**src/rtl/vreg_writeback_if.sv**
```systemverilog
//==============================================================================
// Module      : vreg_writeback_if
// Description : ALU/memory handshakes, register-file write port and hazard
//               outputs of the vector register write-back stage.
// Revision    : 1.0 - initial release
//==============================================================================
`default_nettype none

interface vreg_writeback_if #(
    parameter int LANES = 16,
    parameter int W     = 32
);
    logic                    alu_valid;
    logic                    alu_ready;
    logic [3:0]              alu_rd;
    logic                    alu_vec;
    logic [LANES-1:0][W-1:0] alu_data;

    logic                    mem_valid;
    logic                    mem_ready;
    logic [3:0]              mem_rd;
    logic                    mem_vec;
    logic [W-1:0]            mem_data;

    logic                    we3;
    logic [3:0]              ra3;
    logic [LANES-1:0][W-1:0] wd3;
    logic                    selec_v_s_w;

    logic                    pend_valid;
    logic [3:0]              pend_rd;
    logic                    pend_vec;
    logic                    pc_drop;

    modport master (
        output alu_valid, alu_rd, alu_vec, alu_data,
        output mem_valid, mem_rd, mem_vec, mem_data,
        input  alu_ready, mem_ready,
        input  we3, ra3, wd3, selec_v_s_w,
        input  pend_valid, pend_rd, pend_vec, pc_drop
    );

    modport slave (
        input  alu_valid, alu_rd, alu_vec, alu_data,
        input  mem_valid, mem_rd, mem_vec, mem_data,
        output alu_ready, mem_ready,
        output we3, ra3, wd3, selec_v_s_w,
        output pend_valid, pend_rd, pend_vec, pc_drop
    );
endinterface

`default_nettype wire

```
**src/rtl/vreg_writeback.sv**
```systemverilog
//==============================================================================
// Module      : vreg_writeback
// Description : Merges ALU results and beat-wise memory loads into the single
//               register-file write port; exposes the in-flight load target.
// Revision    : 1.0 - initial release
//==============================================================================
`default_nettype none

module vreg_writeback #(
    parameter int LANES = 16,
    parameter int W     = 32
) (
    input  wire logic       clk,
    input  wire logic       rst,
    vreg_writeback_if.slave bus
);
    typedef enum logic [1:0] {
        M_IDLE    = 2'd0,
        M_COLLECT = 2'd1,
        M_PEND    = 2'd2
    } mstate_e;

    localparam logic [3:0] PC_REG    = 4'd15;
    localparam logic [3:0] LAST_LANE = 4'(LANES - 1);

    mstate_e                 state_q, state_d;
    logic [3:0]              cnt_q, cnt_d;
    logic [3:0]              rd_q, rd_d;
    logic                    vec_q, vec_d;
    logic [LANES-1:0][W-1:0] buf_q, buf_d;
    logic                    pend_q, pend_d;

    logic                    we3_q, we3_d;
    logic [3:0]              ra3_q, ra3_d;
    logic [LANES-1:0][W-1:0] wd3_q, wd3_d;
    logic                    sel_q, sel_d;
    logic                    drop_q, drop_d;

    logic                    ready_w;
    logic                    mem_acc_w;
    logic                    alu_acc_w;
    logic                    mem_grant_w;
    logic                    g_valid_w;
    logic                    g_vec_w;
    logic                    g_drop_w;
    logic [3:0]              g_rd_w;
    logic [LANES-1:0][W-1:0] g_data_w;

    // A completed load owns the write slot, so both inputs stall that cycle.
    assign mem_grant_w = (state_q == M_PEND);
    assign ready_w     = !rst && !mem_grant_w;
    assign mem_acc_w   = bus.mem_valid && ready_w;
    assign alu_acc_w   = bus.alu_valid && ready_w;

    assign bus.alu_ready   = ready_w;
    assign bus.mem_ready   = ready_w;
    assign bus.we3         = we3_q;
    assign bus.ra3         = ra3_q;
    assign bus.wd3         = wd3_q;
    assign bus.selec_v_s_w = sel_q;
    assign bus.pc_drop     = drop_q;
    assign bus.pend_valid  = pend_q;
    assign bus.pend_rd     = pend_q ? rd_q : 4'd0;
    assign bus.pend_vec    = pend_q && vec_q;

    always_comb begin
        state_d = state_q;
        cnt_d   = cnt_q;
        rd_d    = rd_q;
        vec_d   = vec_q;
        buf_d   = buf_q;
        case (state_q)
            M_IDLE: begin
                if (mem_acc_w) begin
                    rd_d  = bus.mem_rd;
                    vec_d = bus.mem_vec;
                    if (bus.mem_vec) begin
                        buf_d[0] = bus.mem_data;
                        cnt_d    = 4'd1;
                        state_d  = M_COLLECT;
                    end else begin
                        buf_d[LAST_LANE] = bus.mem_data;
                        state_d          = M_PEND;
                    end
                end
            end
            M_COLLECT: begin
                if (mem_acc_w) begin
                    buf_d[cnt_q] = bus.mem_data;
                    if (cnt_q == LAST_LANE) begin
                        cnt_d   = 4'd0;
                        state_d = M_PEND;
                    end else begin
                        cnt_d = cnt_q + 4'd1;
                    end
                end
            end
            M_PEND: begin
                // Always granted here; clearing keeps the next scalar load's low lanes zero.
                buf_d   = '0;
                state_d = M_IDLE;
            end
            default: begin
                buf_d   = '0;
                cnt_d   = 4'd0;
                state_d = M_IDLE;
            end
        endcase
    end

    // Pending stays visible through the write cycle itself.
    assign pend_d = (state_d != M_IDLE) || (state_q == M_PEND);

    always_comb begin
        g_valid_w = mem_grant_w || alu_acc_w;
        g_rd_w    = mem_grant_w ? rd_q  : bus.alu_rd;
        g_vec_w   = mem_grant_w ? vec_q : bus.alu_vec;
        g_data_w  = mem_grant_w ? buf_q : bus.alu_data;
        g_drop_w  = g_valid_w && !g_vec_w && (g_rd_w == PC_REG);

        we3_d  = g_valid_w && !g_drop_w;
        drop_d = g_drop_w;
        ra3_d  = ra3_q;
        sel_d  = sel_q;
        wd3_d  = wd3_q;
        if (we3_d) begin
            ra3_d = g_rd_w;
            sel_d = g_vec_w;
            if (g_vec_w) begin
                wd3_d = g_data_w;
            end else begin
                wd3_d            = '0;
                wd3_d[LAST_LANE] = g_data_w[LAST_LANE];
            end
        end
    end

    always_ff @(posedge clk) begin
        if (rst) begin
            state_q <= M_IDLE;
            cnt_q   <= 4'd0;
            rd_q    <= 4'd0;
            vec_q   <= 1'b0;
            buf_q   <= '0;
            pend_q  <= 1'b0;
            we3_q   <= 1'b0;
            ra3_q   <= 4'd0;
            wd3_q   <= '0;
            sel_q   <= 1'b0;
            drop_q  <= 1'b0;
        end else begin
            state_q <= state_d;
            cnt_q   <= cnt_d;
            rd_q    <= rd_d;
            vec_q   <= vec_d;
            buf_q   <= buf_d;
            pend_q  <= pend_d;
            we3_q   <= we3_d;
            ra3_q   <= ra3_d;
            wd3_q   <= wd3_d;
            sel_q   <= sel_d;
            drop_q  <= drop_d;
        end
    end
endmodule

`default_nettype wire

```
**src/flat_wrapper.sv**
```systemverilog
// flat-port wrapper written by rule: the top's interface ports become plain ports
module vreg_writeback_flat 
#(
    parameter int LANES = 16,
    parameter int W     = 32
)
  (clk, rst, bus_alu_valid, bus_alu_rd, bus_alu_vec, bus_alu_data, bus_mem_valid, bus_mem_rd, bus_mem_vec, bus_mem_data, bus_alu_ready, bus_mem_ready, bus_we3, bus_ra3, bus_wd3, bus_selec_v_s_w, bus_pend_valid, bus_pend_rd, bus_pend_vec, bus_pc_drop);
  vreg_writeback_if #(.LANES(LANES), .W(W)) bus_i ();
  input  wire logic clk;
  input  wire logic rst;
  input wire logic [$bits(bus_i.alu_valid)-1:0] bus_alu_valid;
  input wire logic [$bits(bus_i.alu_rd)-1:0] bus_alu_rd;
  input wire logic [$bits(bus_i.alu_vec)-1:0] bus_alu_vec;
  input wire logic [$bits(bus_i.alu_data)-1:0] bus_alu_data;
  input wire logic [$bits(bus_i.mem_valid)-1:0] bus_mem_valid;
  input wire logic [$bits(bus_i.mem_rd)-1:0] bus_mem_rd;
  input wire logic [$bits(bus_i.mem_vec)-1:0] bus_mem_vec;
  input wire logic [$bits(bus_i.mem_data)-1:0] bus_mem_data;
  output wire logic [$bits(bus_i.alu_ready)-1:0] bus_alu_ready;
  output wire logic [$bits(bus_i.mem_ready)-1:0] bus_mem_ready;
  output wire logic [$bits(bus_i.we3)-1:0] bus_we3;
  output wire logic [$bits(bus_i.ra3)-1:0] bus_ra3;
  output wire logic [$bits(bus_i.wd3)-1:0] bus_wd3;
  output wire logic [$bits(bus_i.selec_v_s_w)-1:0] bus_selec_v_s_w;
  output wire logic [$bits(bus_i.pend_valid)-1:0] bus_pend_valid;
  output wire logic [$bits(bus_i.pend_rd)-1:0] bus_pend_rd;
  output wire logic [$bits(bus_i.pend_vec)-1:0] bus_pend_vec;
  output wire logic [$bits(bus_i.pc_drop)-1:0] bus_pc_drop;
  assign bus_i.alu_valid = bus_alu_valid;
  assign bus_i.alu_rd = bus_alu_rd;
  assign bus_i.alu_vec = bus_alu_vec;
  assign bus_i.alu_data = bus_alu_data;
  assign bus_i.mem_valid = bus_mem_valid;
  assign bus_i.mem_rd = bus_mem_rd;
  assign bus_i.mem_vec = bus_mem_vec;
  assign bus_i.mem_data = bus_mem_data;
  assign bus_alu_ready = bus_i.alu_ready;
  assign bus_mem_ready = bus_i.mem_ready;
  assign bus_we3 = bus_i.we3;
  assign bus_ra3 = bus_i.ra3;
  assign bus_wd3 = bus_i.wd3;
  assign bus_selec_v_s_w = bus_i.selec_v_s_w;
  assign bus_pend_valid = bus_i.pend_valid;
  assign bus_pend_rd = bus_i.pend_rd;
  assign bus_pend_vec = bus_i.pend_vec;
  assign bus_pc_drop = bus_i.pc_drop;
  vreg_writeback #(.LANES(LANES), .W(W)) u_core (.clk(clk), .rst(rst), .bus(bus_i));
endmodule
```
**config.mk**
```make
export PLATFORM = ihp-sg13g2
export DESIGN_NAME = vreg_writeback_flat
export DESIGN_NICKNAME = d
export VERILOG_FILES = /design/src/rtl/vreg_writeback_if.sv /design/src/rtl/vreg_writeback.sv /design/src/flat_wrapper.sv
export SDC_FILE = /design/constraint.sdc
export NUM_CORES = 2
export LEC_CHECK = 0
export BUFFER_PORTS_ARGS = -buffer_cell sg13g2_buf_4
export CAP_MARGIN = 20
export CORE_UTILIZATION = 51
export DETAILED_ROUTE_END_ITERATION = 8
export PLACE_DENSITY = 0.87
export SLEW_MARGIN = 20
export SYNTH_ARGS = -nofsm -noshare
export SYNTH_HDL_FRONTEND = slang
export SYNTH_SLANG_ARGS = --single-unit
```
**constraint.sdc**
```tcl
create_clock -name clk -period 1.4 [get_ports clk]
set_input_delay 0.28 -clock clk [delete_from_list [all_inputs] [get_ports clk]]
set_output_delay 0.28 -clock clk [all_outputs]
set_load 0.03 [all_outputs]
```
==> impl_metrics.ini <==
[pwr]
p_leak_nw = 4640
power.density_nw_per_um2 = 571
ir_drop_mv = 50.9

[drt]
metal2_length_um = 164000
metal3WireLength_um = 148000
route.metal4.wl_um = 46000
firstDrtPassIters = 5
routed_wl_um = 360000
ant_nets = 0
drc = 0
vias_per_cell = 6.85
num_vias = 53200
drt_iter0_drc = 6216
routedWlPerCell_um = 46.3

[grt]
grt-ovfl-total = 0
grtUsageTotal_pct = 18.0
antenna_found_initial = 0
grt_pass1_vias = 47700
grt_max_degree = 17
grt_pass1_wl_um = 440000

[critical_path]
end_kind = flip-flop
reg2reg_slack_ns = -0.07
start_kind = flip-flop
r2r_end = u_core.bus.wd3[360]$_SDFFE_PP0P_
arrival_ns = 1.75
r2r-start = u_core.state_q[0]$_SDFF_PP0_
critical_path_class = flip-flop to flip-flop
worstRegToRegCells = 7
crit_start = u_core.state_q[0]$_SDFF_PP0_
crit_required_ns = 1.68
worstPathMaxFanout = 8

[sta]
drv_fanout = 1
setup_viol = 116
slew_headroom_pct = 86.1
max_freq_mhz = 680
min_period_ns = 1.47
skew_ns = 0.0178
hold_viol_final = 0
final_max_slew_viol_count = 0
min_period_over_period_pct = 105
worst_pin_slew_ns = 0.348
worst_slack_ns = -0.0696
rsz0062_at_grt = true

[cells_and_area]
stdcell_count = 7767
antenna_cells = 0
nets = 8323
multi_input_area_um2 = 38500
fin_area_um2 = 141000
n_fill_cell = 6096
synthToLayoutAreaGrowth_pct = 45.5
layout-drive-gt1-share_pct = 26.0
regArea_um2 = 51100
final_common_cell = buf_4
layout_common_cells = buf_4, tiehi, dfrbpq_1

[hold_path]
hold_path_end = u_core.buf_q[29]$_SDFFE_PP0P_
min_path_cells = 2
min_path_type = input pin to flip-flop
hold_start = bus_mem_data[29]

[floorplanning]
rows = 114
die_area_um2 = 221000
fp.dieW_um = 470
die_h_um = 470
top_level_ports = 1085
start_util_pct = 51.6
n_tap_cell = 0
core_area_um2 = 187000

[placed_design]
dpl.hpwl_um = 241000
placed_cells = 7484
io_buffer_count = 1084
placed_area_um2 = 126000
gp_congestion = 0.632

[synthesis]
synthTopCellsByArea = dfrbpq_1, mux2_1, nand3_1
postSynthCellCount = 4961
syn_area_um2 = 96700
synth_top_area_share_pct = 52.8
synth_cell_type_count = 32
avgSynthCellArea_um2 = 19.5
yosys_register_bits = 1043
seq_area_frac_synth_pct = 52.8
yosys.area.top_type = dfrbpq_1
synth_warnings = 1

[run_status]
violations = fanout limit, setup timing
status = finished with violations

[clocking]
cts_root_buffer = buf_16
clock_path_buffers = 4
cts_max_level = 5
cts_sinks = 1043
clkTransAtPathRegs_ns = 0.03
cts_buffers = 180
cts_tree = done
clk_latency_ns = 0.43

[run]
cap_violations = 0
## Yosys cell counts
cell type  number
a21o_1         67
a21oi_1        79
a21oi_2         3
a221oi_1       37
a22oi_1         1
and2_1        489
and3_2          1
and4_1          1
buf_1         153
buf_16         12
buf_2         196
buf_4          79
buf_8         102
dfrbpq_1     1043
inv_1          44
inv_2           1
mux2_1        961
nand2_1       540
nand2b_1       10
nand3_1       491
nand3b_1        2
nand4_1         2
nor2_1         46
nor2b_1        36
nor2b_2         1
nor3_1         67
nor4_1          1
o21ai_1       490
or2_1           2
or3_1           1
or4_1           2
tiehi           1
## worst max path at each step
stage / endpoint / slack [ns] / cells past startpoint
2_1_floorplan: bus_mem_ready / 0.06 / 5
3_3_place_gp: u_core.bus.wd3[31]$_SDFFE_PP0P_ / -0.14 / 9
3_5_place_dp: u_core.bus.wd3[278]$_SDFFE_PP0P_ / -0.28 / 10
4_1_cts: bus_alu_ready / -0.05 / 5
5_1_grt: u_core.buf_q[390]$_SDFFE_PP0P_ / -0.17 / 10
6_report: u_core.bus.wd3[360]$_SDFFE_PP0P_ / -0.07 / 7
## kinds of logic after synthesis
kind of cell           after synthesis  synth area share, %
flip-flops                        1043                 52.8
AO/OA/AOI/OAI                      677                 6.83
buffers and inverters              587                 7.48
multiplexers                       961                 18.0
other                                1              0.00751
AND/OR/NAND/NOR                   1692                 14.8
## per-stage QoR
stage	hold slack (ns)	worst slack (ns)	total power [W]	utilization, %	TNS, ns
after global placement	0.281	-0.142	0.0495	67.4	-18.24
after CTS	0.00254	-0.0492	0.0783	72.2	-0.213
final	0.0840	-0.0696	0.0803	75.1	-2.32
after detailed placement	0.286	-0.283	0.0497	67.5	-38.77
after floorplan	0.270	0.0623	0.0458	-	0
after global routing	0.00384	-0.169	0.0814	75.1	-39.36
## routing by layer
layer | track usage, % | part of all wire, % | vias up
Metal1 | - | - | 22500
Metal2 | 42.6 | 45 | 25800
Metal3 | 27.9 | 41 | 4736
Metal4 | 2.62 | 13 | 180
Metal5 | 0.251 | 0.58 | -
## sequential cells by signal, indices dropped and copies added, names as in the netlist
register	count
u_core.buf_q	512
u_core.bus.wd3	512
u_core.bus.ra3	4
u_core.cnt_q	4
u_core.rd_q	4
u_core.state_q	2
u_core.bus.pc_drop	1
u_core.bus.pend_valid	1
u_core.bus.selec_v_s_w	1
u_core.bus.we3	1
u_core.vec_q	1
## timing repair
item                       in CTS  in global routing
hold endpoints to repair        5                  0
setup buffers                   6                 91
gates resized for setup        72                428
hold buffers                    5                  0
setup endpoints to repair     595                873
pin swaps                      14                184
## report_power, final
group,switching [W],total [W],internal [W]
sequential,0.000503,0.0420,0.0415
combinational,0.00451,0.00887,0.00436
clock,0.0103,0.0294,0.0191
total,0.0153,0.0803,0.0650
## critical path, stage by stage (launching register included)
cell	delay, ns
dfrbpq_2	0.20
nand2b_2	0.17
mux2_2	0.22
buf_8	0.12
buf_2	0.15
buf_1	0.21
nand3_1	0.17
o21ai_1	0.08
## layout make-up
class | instances | share of cell area, %
clock buffer | 184 | 5.93
sequential | 1043 | 36.3
tie | 1043 | 5.38
inverter | 45 | 0.175
multi-input combinational | 3330 | 27.4
timing repair buffer | 2122 | 24.8
No activity file was read; power rests on OpenSTA's default activity.
